[config.mk]
export PLATFORM = asap7
export DESIGN_NAME = aes_round_ctrl_flat
export DESIGN_NICKNAME = d
export VERILOG_FILES = /design/src/rtl/aes_pkg.sv /design/src/rtl/aes_round_ctrl_if.sv /design/src/rtl/aes_rnd_cnt.sv /design/src/rtl/aes_round_ctrl.sv /design/src/flat_wrapper.sv
export SDC_FILE = /design/constraint.sdc
export NUM_CORES = 1
export LEC_CHECK = 0
export ABC_AREA = 1
export BUFFER_PORTS_ARGS = -buffer_cell BUFx2_ASAP7_75t_R
export CAP_MARGIN = 15
export CORE_MARGIN = 1.5
export CORE_UTILIZATION = 45
export CORNER = TC
export DETAILED_ROUTE_END_ITERATION = 10
export PLACE_DENSITY = 0.74
export SKIP_LAST_GASP = 1
export SLEW_MARGIN = 20
export SYNTH_ARGS = -nofsm -noshare
export SYNTH_HDL_FRONTEND = slang
export SYNTH_SLANG_ARGS = --single-unit
[constraint.sdc]
# times in ps, capacitances in fF
create_clock -name clk -period 385 [get_ports clk]
set_clock_uncertainty 20 [all_clocks]
set_input_delay 77 -clock clk [delete_from_list [all_inputs] [get_ports clk]]
set_output_delay 77 -clock clk [all_outputs]
set_load 5 [all_outputs]
[src/rtl/aes_pkg.sv]
// AES round controller shared types: FSM encoding, key-size codes,
// default round counts and the key-size to round-count mapping.
package aes_pkg;

    typedef enum logic {
        S_IDLE = 1'b0,
        S_RUN  = 1'b1
    } state_e;

    localparam logic [1:0] KS_128 = 2'd0;
    localparam logic [1:0] KS_192 = 2'd1;
    localparam logic [1:0] KS_256 = 2'd2;
    localparam logic [1:0] KS_RSV = 2'd3;

    localparam int NR_128_DEF = 10;
    localparam int NR_192_DEF = 12;
    localparam int NR_256_DEF = 14;

    // The reserved key-size code runs the 128-bit schedule.
    function automatic int nr_of(
        input logic [1:0] ks,
        input int         n128,
        input int         n192,
        input int         n256
    );
        case (ks)
            KS_192:         return n192;
            KS_256:         return n256;
            KS_128, KS_RSV: return n128;
            default:        return n128;
        endcase
    endfunction

endpackage

[src/rtl/aes_round_ctrl_if.sv]
// Handshake and datapath-strobe bundle of the AES round controller.
// AES_ROUND_CTRL_ABORT_EN adds the core_abort request.
interface aes_round_ctrl_if #(
    parameter int RND_W = 4
);
    logic             core_start;
    logic [1:0]       key_size;
    logic             dec_mode;
`ifdef AES_ROUND_CTRL_ABORT_EN
    logic             core_abort;
`endif
    logic             core_ready;
    logic             core_done;
    logic [RND_W-1:0] rnd_num;
    logic             last_rnd;
    logic             key_ld;
    logic             data_ld;
    logic             key_en;
    logic             data_en;

`ifdef AES_ROUND_CTRL_ABORT_EN
    modport master (
        output core_start, key_size, dec_mode, core_abort,
        input  core_ready, core_done, rnd_num, last_rnd,
        input  key_ld, data_ld, key_en, data_en
    );
    modport slave (
        input  core_start, key_size, dec_mode, core_abort,
        output core_ready, core_done, rnd_num, last_rnd,
        output key_ld, data_ld, key_en, data_en
    );
`else
    modport master (
        output core_start, key_size, dec_mode,
        input  core_ready, core_done, rnd_num, last_rnd,
        input  key_ld, data_ld, key_en, data_en
    );
    modport slave (
        input  core_start, key_size, dec_mode,
        output core_ready, core_done, rnd_num, last_rnd,
        output key_ld, data_ld, key_en, data_en
    );
`endif

endinterface

[src/rtl/aes_rnd_cnt.sv]
// Round counter: counts 0..nr while running, flags the final round
// and maps the count to an ascending or descending round-key index.
module aes_rnd_cnt #(
    parameter int RND_W = 4
) (
    input  logic             clk,
    input  logic             reset,
    input  logic             run,
    input  logic             clr,
    input  logic [RND_W-1:0] nr,
    input  logic             dec,
    output logic [RND_W-1:0] rnd_num,
    output logic             last_rnd
);

    logic [RND_W-1:0] rnd_cnt_q;
    logic [RND_W-1:0] rnd_cnt_d;

    always_ff @(posedge clk or posedge reset) begin
        if (reset) begin
            rnd_cnt_q <= '0;
        end else begin
            rnd_cnt_q <= rnd_cnt_d;
        end
    end

    // Counter rests at zero in IDLE, so a new start needs no extra clear.
    always_comb begin
        rnd_cnt_d = '0;
        if (run && !last_rnd && !clr) begin
            rnd_cnt_d = rnd_cnt_q + 1'b1;
        end
    end

    always_comb begin
        last_rnd = run && (rnd_cnt_q == nr);
        rnd_num  = '0;
        if (run) begin
            rnd_num = dec ? (nr - rnd_cnt_q) : rnd_cnt_q;
        end
    end

endmodule

[src/rtl/aes_round_ctrl.sv]
// AES round sequencer: IDLE/RUN FSM driving key/data strobes and round index.
// Define AES_ROUND_CTRL_ABORT_EN to build in the core_abort path.
module aes_round_ctrl
    import aes_pkg::*;
#(
    parameter int RND_W  = 4,
    parameter int NR_128 = NR_128_DEF,
    parameter int NR_192 = NR_192_DEF,
    parameter int NR_256 = NR_256_DEF
) (
    input logic             clk,
    input logic             reset,
    aes_round_ctrl_if.slave bus
);

    state_e           state_q;
    state_e           state_d;
    logic [RND_W-1:0] nr_q;
    logic [RND_W-1:0] nr_d;
    logic             dec_q;
    logic             dec_d;
    logic             done_q;
    logic             done_d;

    logic             abort;
    logic             idle;
    logic             run;
    logic             start_ok;
    logic             last_rnd;
    logic [RND_W-1:0] rnd_num;

`ifdef AES_ROUND_CTRL_ABORT_EN
    assign abort = bus.core_abort;
`else
    assign abort = 1'b0;
`endif

    assign idle     = (state_q == S_IDLE);
    assign run      = (state_q == S_RUN);
    // Abort outranks a start request in IDLE.
    assign start_ok = idle && bus.core_start && !abort;

    always_ff @(posedge clk or posedge reset) begin
        if (reset) begin
            state_q <= S_IDLE;
            nr_q    <= '0;
            dec_q   <= 1'b0;
            done_q  <= 1'b0;
        end else begin
            state_q <= state_d;
            nr_q    <= nr_d;
            dec_q   <= dec_d;
            done_q  <= done_d;
        end
    end

    always_comb begin
        state_d = state_q;
        nr_d    = nr_q;
        dec_d   = dec_q;
        done_d  = 1'b0;
        unique case (state_q)
            S_IDLE: begin
                if (start_ok) begin
                    state_d = S_RUN;
                    nr_d    = RND_W'(nr_of(bus.key_size,
                                           NR_128, NR_192, NR_256));
                    dec_d   = bus.dec_mode;
                end
            end
            S_RUN: begin
                if (abort) begin
                    state_d = S_IDLE;
                end else if (last_rnd) begin
                    state_d = S_IDLE;
                    done_d  = 1'b1;
                end
            end
            default: state_d = S_IDLE;
        endcase
    end

    always_comb begin
        bus.core_ready = idle;
        bus.core_done  = done_q;
        bus.rnd_num    = rnd_num;
        bus.last_rnd   = last_rnd;
        bus.key_ld     = idle;
        bus.data_ld    = start_ok;
        bus.key_en     = run;
        bus.data_en    = run;
    end

    aes_rnd_cnt #(
        .RND_W (RND_W)
    ) u_rnd_cnt (
        .clk      (clk),
        .reset    (reset),
        .run      (run),
        .clr      (abort),
        .nr       (nr_q),
        .dec      (dec_q),
        .rnd_num  (rnd_num),
        .last_rnd (last_rnd)
    );

endmodule
[src/flat_wrapper.sv]
// flat-port wrapper written by rule: the top's interface ports become plain ports
module aes_round_ctrl_flat import aes_pkg::*;
#(
    parameter int RND_W  = 4,
    parameter int NR_128 = NR_128_DEF,
    parameter int NR_192 = NR_192_DEF,
    parameter int NR_256 = NR_256_DEF
)
  (clk, reset, bus_core_start, bus_key_size, bus_dec_mode, bus_core_ready, bus_core_done, bus_rnd_num, bus_last_rnd, bus_key_ld, bus_data_ld, bus_key_en, bus_data_en);
  aes_round_ctrl_if #(.RND_W(RND_W)) bus_i ();
  input logic clk;
  input logic reset;
  input wire logic [$bits(bus_i.core_start)-1:0] bus_core_start;
  input wire logic [$bits(bus_i.key_size)-1:0] bus_key_size;
  input wire logic [$bits(bus_i.dec_mode)-1:0] bus_dec_mode;
  output wire logic [$bits(bus_i.core_ready)-1:0] bus_core_ready;
  output wire logic [$bits(bus_i.core_done)-1:0] bus_core_done;
  output wire logic [$bits(bus_i.rnd_num)-1:0] bus_rnd_num;
  output wire logic [$bits(bus_i.last_rnd)-1:0] bus_last_rnd;
  output wire logic [$bits(bus_i.key_ld)-1:0] bus_key_ld;
  output wire logic [$bits(bus_i.data_ld)-1:0] bus_data_ld;
  output wire logic [$bits(bus_i.key_en)-1:0] bus_key_en;
  output wire logic [$bits(bus_i.data_en)-1:0] bus_data_en;
  assign bus_i.core_start = bus_core_start;
  assign bus_i.key_size = bus_key_size;
  assign bus_i.dec_mode = bus_dec_mode;
  assign bus_core_ready = bus_i.core_ready;
  assign bus_core_done = bus_i.core_done;
  assign bus_rnd_num = bus_i.rnd_num;
  assign bus_last_rnd = bus_i.last_rnd;
  assign bus_key_ld = bus_i.key_ld;
  assign bus_data_ld = bus_i.data_ld;
  assign bus_key_en = bus_i.key_en;
  assign bus_data_en = bus_i.data_en;
  aes_round_ctrl #(.RND_W(RND_W), .NR_128(NR_128), .NR_192(NR_192), .NR_256(NR_256)) u_core (.clk(clk), .reset(reset), .bus(bus_i));
endmodule
## After elaboration in Yosys (flattened, before gate mapping)

Index checks and enable logic that the tools add are counted.

| word-level totals | value |
|---|---|
| output and inout bits | 11 |
| bits in registers | 11 |
| word-level logic and storage cells | 28 |
| input port bits | 6 |

| operators by class | value |
|---|---|
| bitwise gates (word level) | 1 |
| reduce and logical (&&, ||, !) cells | 7 |
| $add $sub $neg | 2 |
| eq/ne operators | 4 |
| mux-type cells | 9 |

Operators with widths:

| operator | number |
|---|---|
| 4-bit 2-to-1 mux | 3 |
| 4-bit one-hot mux with 3 select lines | 1 |
| 4-bit by 1-bit adder with 4-bit output (second input constant) | 1 |
| 2-bit == test (second input constant) | 2 |
| 4-bit == test | 1 |
| 1-bit 2-to-1 mux | 4 |
| 4-bit subtractor | 1 |
| 1-bit logical AND | 3 |
| 2-bit by 1-bit == test with 1-bit output (second input constant) | 1 |
| 2-bit logical NOT | 1 |
| 1-bit one-hot mux with 2 select lines | 1 |
| 2-bit AND reduction | 1 |
| 2-bit OR reduction | 1 |
| 1-bit logical NOT | 1 |
| 1-bit NOT | 1 |

## Longest topological paths before layout

Gate-level depths: netlist of run 1.

| depth | value |
|---|---|
| word-level depth | 5 |
| mapped depth | 6 |
| gate-level depth less buffers | 6 |

## Hierarchy

Synthesis of run 1 repeated with hierarchy kept, for this count alone.

| second synthesis, totals | value |
|---|---|
| cell total of the unflattened synthesis | 92 |
| area, all modules | 11.810 um2 |

By module, submodules not included:

| module | cells an instance | sequential area each (um2) | instances | area an instance (um2) |
|---|---|---|---|---|
| aes_rnd_cnt | 56 | 1.516 | 1 | 7.013 |
| aes_round_ctrl | 36 | 2.274 | 1 | 4.797 |

## Worst setup path after synthesis of run 1

Ideal clock, no wire load.

| timing | value |
|---|---|
| path kind | reg-to-output |
| start point | register u_core.state_q (netlist: u_core.bus.data_en) |
| end point | output port bus_rnd_num[3] |
| arrival | 208.0 ps |
| path buffers | 1 |
| stages on the path, launching flop included | 6 |
| data required time | 288.0 ps |
| path slack | 80.0 ps |
| cell sequence | DFFASRHQNx1 BUFx3 INVx2 OA21x2 INVx1 AOI21x1 |

| on the way | value |
|---|---|
| longest elaborated chain between the ends | 1 |

RTL lines:

| what | line | source |
|---|---|---|
| start: declaration | aes_round_ctrl.sv:16 | `state_e state_q;` |
| start signal: assignment | aes_round_ctrl.sv:50 | `state_q <= state_d;` |
| 4-bit 2-to-1 mux | aes_rnd_cnt.sv:38 | `if (run) begin` |
| end: declaration | flat_wrapper.sv:18 | `output wire logic [$bits(bus_i.rnd_num)-1:0] bus_rnd_num;` |

No other way between the ends.

## Final worst setup path of run 1

| timing | value |
|---|---|
| start point | register u_core.u_rnd_cnt.rnd_cnt_q[0] |
| end point | output port bus_rnd_num[1] |

| on the way | value |
|---|---|
| longest elaborated chain between the ends | 3 |

RTL lines:

| what | line | source |
|---|---|---|
| start: declaration | aes_rnd_cnt.sv:16 | `logic [RND_W-1:0] rnd_cnt_q;` |
| start signal: assignment | aes_rnd_cnt.sv:23 | `rnd_cnt_q <= rnd_cnt_d;` |
| 4-bit subtractor | aes_rnd_cnt.sv:39 | `rnd_num = dec ? (nr - rnd_cnt_q) : rnd_cnt_q;` |
| 4-bit 2-to-1 mux | aes_rnd_cnt.sv:39 |  |
| 4-bit 2-to-1 mux | aes_rnd_cnt.sv:38 |  |

No other way between the ends.

==> results.tsv, run 1 <==
metric	value	unit
Comb pwr share	66.0	%
CTS tree	built	
hpwl dp	140.2	um
Final Net Count	110	
HP Class	primary input to asynchronous set/reset pin	
WP data required	288	ps
slowest CP cell	DFFASRHQNx1	
total power	278.9	uW
Die Width	7.648	um
Reg2Reg Launch Point	u_core.nr_q[1]	
Buf/Inv on CP	2	
Gate Count Post-Synth	73	
Final Setup Violations	0	
Via density	4.776	
final hold viol count	0	
final antenna-violating net count	0	
crit-path cells	INVx1, FAx1, OA21x2, OA21x2, BUFx2	
io pins	17	
worst-skew pair later-pin latency	40	ps
CP delay by family, top	flip-flops	
Sw Share	47.98	%
pin count of the biggest net entering global routing	11	
die height	7.648	um
initial core utilization	49.04	%
critical path launch point type	flop	
Rel. slew slack	73.51	%
Routed WL	168	um
die footprint	58.49	sq um
Core ar.	19.83	sq um
Synth Cell Area	9.725	sq um
DRC	0	
#FFs+latches synth	10	
Internal	145.1	uW
WL/cell	1.254	um
vias in the first global route	649	
worst-margin pin slew	84.77	ps
diode count	0	
Max FO, Critical Path	5	
post-synthesis cell type count	21	
Worst Path Arrival	275	ps
most frequent CP cell	OA21x2	
Final period util	96.58	%
number of max-cap violations	0	
P&R area growth vs syn	29.98	%
Post-synth top flop	DFFASRHQNx1	
routability cong.	0.4817	
routed vias	640	
sequential cell area fraction in the yosys report	38.98	%
R2R depth	6	
Root Buffer	BUFx2	
Flop pwr share	24.1	%
crit end category	primary output	
Reg2Reg Capture Point	u_core.bus.data_en	
drt pass-1 iters	2	
Avg Inst Size Synth	0.1332	sq um
clk slew on worst S/H paths	20	ps
Slew Viols, Final	0	
Overflow after GRT	0	
slowest stage delay, CP	82	ps
ys async rst share	100.0	%
run status	finished clean	
Max Buffers Root-to-Sink	2	
# port buffers	16	
Power Dens Cells	22060	mW/mm^2
1st-iter DRT viols	16	
CTS HTree Levels	1	
VDD IR-drop max	9.575	mV
RSZ-0062 raised after global routing	false	
post-CTS setup repair buffer count	0	
Yosys Warn Count	1	
cts hold-fix bufs	0	
crit path kind	flop to primary output	
cts bufs inserted	3	
total net switching power	133.8	uW
FP Rows	16	
final worst path period need	371.8	ps
Util after Layout	63.75	%
maximum clock frequency	2689	MHz
Num Clock Sinks	10	
first-pass GRT wire length	275	um
P_leak	0.008302	uW
Setup TNS Final	0	ps
gr usage total	3.846	%
Clk pwr share	9.8	%
layout cell share with drive strength beyond 1	41.18	%
Gates resized, CTS repair	0	
flop2flop setup slack	144	ps
==> metal layers <==
layer | up-vias | GRT usage, % | wire length [um]
M5 | 0 | 2.654 | 15
M6 | 0 | 0 | 0
M7 | - | 0 | 0
M2 | 328 | 7.143 | 59
M4 | 18 | 1.694 | 10
M3 | 32 | 7.465 | 83
M1 | 262 | - | -
==> kinds of logic after synthesis <==
logic type / synth area share [%]
DFF: 38.98
adders and majority gates: 2.099
buffers and inverters: 10.94
other: 0.4498
AOI/OAI and AO/OA: 18.14
and+or+nand+nor: 21.14
xor gates and xnor gates: 8.246
==> layout by cell type, fill, tap and decap left out, types with 2 or more instances in the layout <==
cell	netlist	layout
BUFx2	2	19
INVx1	13	13
DFFASRHQNx1	10	10
TIEHIx1	1	10
NAND2x1	7	7
NOR2x1	7	7
OAI21x1	5	5
OA21x2	5	5
INVx2	3	3
NAND2x2	3	3
XOR2x2	3	3
AOI21x1	3	3
BUFx3	1	3
AO21x1	2	2
XNOR2x2	2	2
==> worst register-to-register path: stages, from the launching register on <==
cell         delay, ps
DFFASRHQNx1         77
INVx2               17
OAI21x1             19
INVx1               20
NAND2x1             22
OAI21x1             29
NAND2x1             20
==> state kept, by name, summed over array words and instances (netlist names) <==
signal / count
u_core.u_rnd_cnt.rnd_cnt_q: 4
u_core.nr_q: 3
u_core.bus.core_done: 1
u_core.bus.data_en: 1
u_core.dec_q: 1
==> power groups by stage <==
stage          combinational [uW]  sequential (uW)  clock [uW]
2_1_floorplan                 154             66.9           0
3_3_place_gp                  178             68.3           0
3_5_place_dp                  178             68.9           0
4_1_cts                       178             68.1        27.8
5_1_grt                       192             68.6        29.8
6_report                      184             67.3        27.4
==> synthesized netlist by cell type (2+ instances only) <==
cell type,count,area share (%)
INVx1,13,5.8
DFFASRHQNx1,10,39
NAND2x1,7,6.3
NOR2x1,7,6.3
OA21x2,5,5.2
OAI21x1,5,6.0
AOI21x1,3,3.6
INVx2,3,1.8
NAND2x2,3,4.5
XOR2x2,3,4.9
AO21x1,2,1.8
BUFx2,2,1.5
XNOR2x2,2,3.3
==> worst max path at each step <==
stage	startpoint	end	slack, ps	depth (start not counted)
floorplan	u_core.bus.data_en	bus_rnd_num[3]	80	5
global placement	u_core.u_rnd_cnt.rnd_cnt_q[1]	bus_rnd_num[1]	61	5
detailed placement	u_core.u_rnd_cnt.rnd_cnt_q[1]	bus_rnd_num[1]	57	5
CTS	u_core.u_rnd_cnt.rnd_cnt_q[1]	bus_rnd_num[1]	10	5
global route	u_core.u_rnd_cnt.rnd_cnt_q[0]	bus_rnd_num[1]	1	5
finish	u_core.u_rnd_cnt.rnd_cnt_q[0]	bus_rnd_num[1]	13	5
==> through the flow <==
step           instance area [sq um]  std cells  setup WS [ps]  hold slack (ps)
2_1_floorplan                  10.12         82          80.05            35.99
3_3_place_gp                   11.98        127          60.83            38.36
3_5_place_dp                   11.98        127          57.11            40.49
4_1_cts                        12.38        131          9.691            33.42
5_1_grt                        12.64        134          1.181            31.40
6_report                       12.64        134          13.17            32.56
==> layout make-up <==
type                       count  area [sq um]
timing repair buffer          19         1.429
tie                           10        0.4374
clock buffer                   4        0.3937
tap                           32        0.9331
sequential                    10         3.791
fill                          96         7.188
multi-input combinational     42         4.826
inverter                      17        0.8311
Power figures use the tool's default switching activity.
==> run 2: changes to the inputs <==
Settings changed: CORE_UTILIZATION 45 to 40, PLACE_DENSITY 0.74 to 0.68, SKIP_LAST_GASP 1 to default.
==> results.tsv, run 2 (synthesized netlist as in run 1, its figures left out) <==
metric	value	unit	change
Core ar.	22.56	sq um	+14%
Max FO, Critical Path	5		unchanged
Via density	4.568		-4.4%
VDD IR-drop max	7.585	mV	-21%
routed vias	603		-5.8%
WP data required	288	ps	about the same
design area	12.26	sq um	-3.0%
maximum clock frequency	2682	MHz	-0.29%
Num Clock Sinks	10		unchanged
P_leak	0.007743	uW	-6.7%
worst-margin pin slew	82.11	ps	-2.667 ps
critical path launch point type	flop		
Reg2Reg Launch Point	u_core.nr_q[1]		
crit end category	primary output		
Stages on worst setup path	5		unchanged
Critical Path Sink	bus_rnd_num[1]		
Reg2Reg Capture Point	u_core.bus.data_en		
RSZ-0062 raised after global routing	false		
CP delay by family, top	flip-flops		
CTS HTree Levels	1		unchanged
worst-skew pair later-pin latency	39	ps	about the same
CTS tree	built		
# port buffers	16		unchanged
most frequent CP cell	OA21x2		
cts bufs inserted	3		unchanged
DP Cell Count	129		+1.6%
number of max-cap violations	0		unchanged
final worst path period need	372.9	ps	+1.091 ps
placed inst area	12.04	sq um	+0.49%
Final Net Count	107		-2.7%
Setup TNS Final	0	ps	unchanged
Slew Viols, Final	0		unchanged
Comb pwr share	67.4	%	+1.4 points
crit-path cells	INVx1, FAx1, OA21x2, OA21x2, BUFx2		
slowest stage delay, CP	81	ps	about the same
die height	7.930	um	+3.7%
Sw Share	49.93	%	+2.0 points
1st-iter DRT viols	5		-11
FP Rows	17		+1
DRC	0		unchanged
largest registers	u_core.u_rnd_cnt.rnd_cnt_q x4, u_core.nr_q x3		
Rel. slew slack	74.34	%	+0.83 points
WL/cell	1.205	um	-3.9%
Routed WL	159	um	-5.4%
initial core utilization	43.12	%	-5.9 points
Gates resized, CTS repair	0		unchanged
Top reg by flops	u_core.u_rnd_cnt.rnd_cnt_q		
Final Setup Violations	0		unchanged
gr usage total	3.631	%	-0.21 points
crit path kind	flop to primary output		
Clk pwr share	6.8	%	-3.0 points
final antenna-violating net count	0		unchanged
vias in the first global route	633		-2.5%
pin count of the biggest net entering global routing	11		unchanged
P&R area growth vs syn	26.09	%	
layout cell share with drive strength beyond 1	38.78	%	-2.4 points
Root Buffer	BUFx2		
Die Width	7.930	um	+3.7%
Util after Layout	54.36	%	-9.4 points
io pins	17		unchanged
Power Dens Cells	21370	mW/mm^2	-3.1%
cts hold-fix bufs	0		unchanged
clk slew on worst S/H paths	18	ps	-2 ps
HP Class	primary input to asynchronous set/reset pin		
first-pass GRT wire length	274	um	-0.36%
post-CTS setup repair buffer count	0		unchanged
diode count	0		unchanged
drt pass-1 iters	2		unchanged
flop2flop setup slack	145	ps	about the same
routability cong.	0.4994		+3.7%
most frequent cells in the layout	19 x BUFx2, 13 x INVx1, 10 x DFFASRHQNx1, 10 x TIEHIx1		
R2R depth	6		unchanged
Internal	131.2	uW	-9.6%
die footprint	62.88	sq um	+7.5%
Max Buffers Root-to-Sink	2		unchanged
Overflow after GRT	0		unchanged
total net switching power	130.8	uW	-2.2%
Final period util	96.86	%	+0.28 points
hpwl dp	139.1	um	-0.78%
most common cell after layout, fill and taps aside	BUFx2		
max reg flops	4		unchanged
Critical Path Start	u_core.u_rnd_cnt.rnd_cnt_q[1]		
final hold viol count	0		unchanged
Worst Path Arrival	276	ps	about the same
Post-Layout Cell Count	132		-1.5%
slowest CP cell	DFFASRHQNx1		
total power	262.0	uW	-6.0%
Flop pwr share	25.9	%	+1.8 points
run status	finished clean		
Buf/Inv on CP	2		unchanged
[run 2: power groups by stage]
stage	logic [uW]	registers [uW]	clock network (uW)
after floorplan	154	66.9	0
after global placement	177	68.3	0
after detailed placement	178	68.8	0
after CTS	179	67.9	17.8
after global routing	186	69.0	18.9
final	177	67.8	17.7
[run 2: metal layers]
layer	track usage (%)	vias to the layer above	wire length (um)
M7	0	-	0
M6	0	0	0
M5	2.359	0	13
M4	1.706	13	12
M3	6.725	27	70
M2	7.134	308	62
M1	-	255	-
[run 2: area by class of cell]
| cell class | count | area, sq um |
|---|---|---|
| clock buffer | 3 | 0.2187 |
| fill | 126 | 10.29 |
| inverter | 17 | 0.8311 |
| multi-input combinational | 42 | 4.826 |
| sequential | 10 | 3.791 |
| tap | 34 | 0.9914 |
| tie | 10 | 0.4374 |
| timing repair buffer | 16 | 1.166 |
[run 2: worst min path at each step]
stage	cells after the start	startpoint	end
finish	2	reset	u_core.dec_q
global route	2	reset	u_core.nr_q[3]
CTS	2	reset	u_core.nr_q[3]
detailed placement	1	u_core.nr_q[3]	u_core.nr_q[3]
global placement	1	u_core.nr_q[3]	u_core.nr_q[3]
floorplan	1	u_core.nr_q[3]	u_core.nr_q[3]
[run 2: per-stage QoR]
step,hold WS (ps),setup WS (ps)
after floorplan,35.99,80.05
after global placement,38.93,60.52
after detailed placement,40.04,56.89
after CTS,33.45,12.26
after global routing,34.56,1.920
final,32.37,12.08
==> run 3: changes to the inputs <==
Settings changed: PLACE_DENSITY 0.68 to 0.7.
==> results.tsv, run 3 (synthesized netlist as in run 1, its figures left out) <==
metric	value	unit	change
most frequent cells in the layout	19 x BUFx2, 13 x INVx1, 10 x DFFASRHQNx1, 10 x TIEHIx1		
M3 WL	76	um	+8.6%
WP data required	288	ps	about the same
P&R area growth vs syn	27.88	%	
Gates resized, CTS repair	0		unchanged
slowest stage delay, CP	82	ps	about the same
CTS HTree Levels	1		unchanged
1st-iter DRT viols	1		-4
Worst Path Arrival	276	ps	about the same
Via density	4.729		+3.5%
maximum clock frequency	2679	MHz	-0.10%
io pins	17		unchanged
Reg2Reg Launch Point	u_core.nr_q[1]		
P_leak	0.007982	uW	+3.1%
worst-skew pair later-pin latency	40	ps	about the same
placed inst area	12.04	sq um	unchanged
run status	finished clean		
vias in the first global route	614		-3.0%
FP Rows	17		unchanged
diode count	0		unchanged
routability cong.	0.4987		-0.14%
Buf/Inv on CP	2		unchanged
routed vias	629		+4.3%
layout cell share with drive strength beyond 1	39.39	%	+0.62 points
WL/cell	1.241	um	+3.0%
number of max-cap violations	0		unchanged
max reg flops	4		unchanged
cts hold-fix bufs	0		unchanged
HP Class	primary input to asynchronous set/reset pin		
DRC	0		unchanged
DP Cell Count	129		unchanged
Critical Path Start	u_core.u_rnd_cnt.rnd_cnt_q[1]		
Setup TNS Final	0	ps	unchanged
largest registers	u_core.u_rnd_cnt.rnd_cnt_q x4, u_core.nr_q x3		
design area	12.44	sq um	+1.4%
Root Buffer	BUFx2		
slowest CP cell	DFFASRHQNx1		
Rel. slew slack	73.62	%	-0.72 points
# port buffers	16		unchanged
Overflow after GRT	0		unchanged
die height	7.930	um	unchanged
Power Dens Cells	21890	mW/mm^2	+2.4%
Post-Layout Cell Count	133		+0.76%
Core ar.	22.56	sq um	unchanged
initial core utilization	43.12	%	unchanged
Util after Layout	55.14	%	+0.78 points
final worst path period need	373.3	ps	+0.3918 ps
CTS tree	built		
most common cell after layout, fill and taps aside	BUFx2		
Fillers	121		-4.0%
Final period util	96.97	%	+0.10 points
CP delay by family, top	flip-flops		
crit-path cells	INVx1, FAx1, OA21x2, OA21x2, BUFx2		
WL M2	64	um	+3.2%
post-CTS setup repair buffer count	0		unchanged
Top reg by flops	u_core.u_rnd_cnt.rnd_cnt_q		
pin count of the biggest net entering global routing	11		unchanged
crit end category	primary output		
worst-margin pin slew	84.40	ps	+2.295 ps
final hold viol count	0		unchanged
most frequent CP cell	OA21x2		
first-pass GRT wire length	269	um	-1.8%
cts bufs inserted	3		unchanged
VDD IR-drop max	8.015	mV	+5.7%
Num Clock Sinks	10		unchanged
gr usage total	3.502	%	-0.13 points
Final Setup Violations	0		unchanged
clk slew on worst S/H paths	21	ps	+3 ps
hpwl dp	142	um	+2.1%
Die Width	7.930	um	unchanged
Final Net Count	107		unchanged
final antenna-violating net count	0		unchanged
crit path kind	flop to primary output		
M4 wire length	12	um	unchanged
RSZ-0062 raised after global routing	false		
Max FO, Critical Path	5		unchanged
drt pass-1 iters	2		unchanged
Routed WL	165	um	+3.8%
Slew Viols, Final	0		unchanged
Max Buffers Root-to-Sink	2		unchanged
critical path launch point type	flop		
die footprint	62.88	sq um	unchanged
==> run 3: path summary, 6_finish.rpt <==
check	to	slack [ps]	cells after the start
max in group asynchronous	u_core.u_rnd_cnt.rnd_cnt_q[0]	292	2
setup / recovery	bus_rnd_num[1]	12	5
min in group clk	u_core.nr_q[3]	38	1
hold / removal	u_core.u_rnd_cnt.rnd_cnt_q[3]	31	2
hold reg to reg	u_core.nr_q[3]	38	1
setup reg to reg	u_core.bus.data_en	144	6
==> run 3: worst reg2reg max path: stages, from the launching register on <==
cell and delay (ps):
DFFASRHQNx1 77, INVx2 17, OAI21x1 18, INVx1 20
NAND2x1 23, OAI21x1 29, NAND2x1 19
==> run 3: layout make-up <==
type                       count  area [sq um]  area share [%]
tie                           10        0.4374           3.517
inverter                      17        0.8311           6.682
sequential                    10         3.791           30.48
tap                           34        0.9914           7.972
multi-input combinational     42         4.826           38.80
timing repair buffer          16         1.166           9.379
clock buffer                   4        0.3937           3.165
==> run 3: stage by stage <==
stage	power (uW)	hold WS, ps	worst slack, ps
2_1_floorplan	220.9	35.99	80.05
3_3_place_gp	245.5	38.94	60.96
3_5_place_dp	247.0	38.27	57.92
4_1_cts	274.5	31.98	10.78
5_1_grt	282.9	32.47	1.746
6_report	272.2	31.36	11.68
==> run 3: report_power, final <==
group          switching (uW)  internal [uW]  total (uW)  leakage, uW
registers                20.4           47.3        67.7      0.00175
clock network            10.8           16.6        27.4     0.000443
logic                     101           75.8         177      0.00579
==> run 3: layer usage <==
layer / track usage, % / part of all wire [%] / vias up
M1: - / - / 257
M2: 7.147 / 39 / 334
M3: 6.570 / 46 / 26
M4: 1.570 / 7.3 / 12
M5: 1.943 / 6.7 / 0
M6: 0 / 0 / 0
M7: 0 / 0 / -
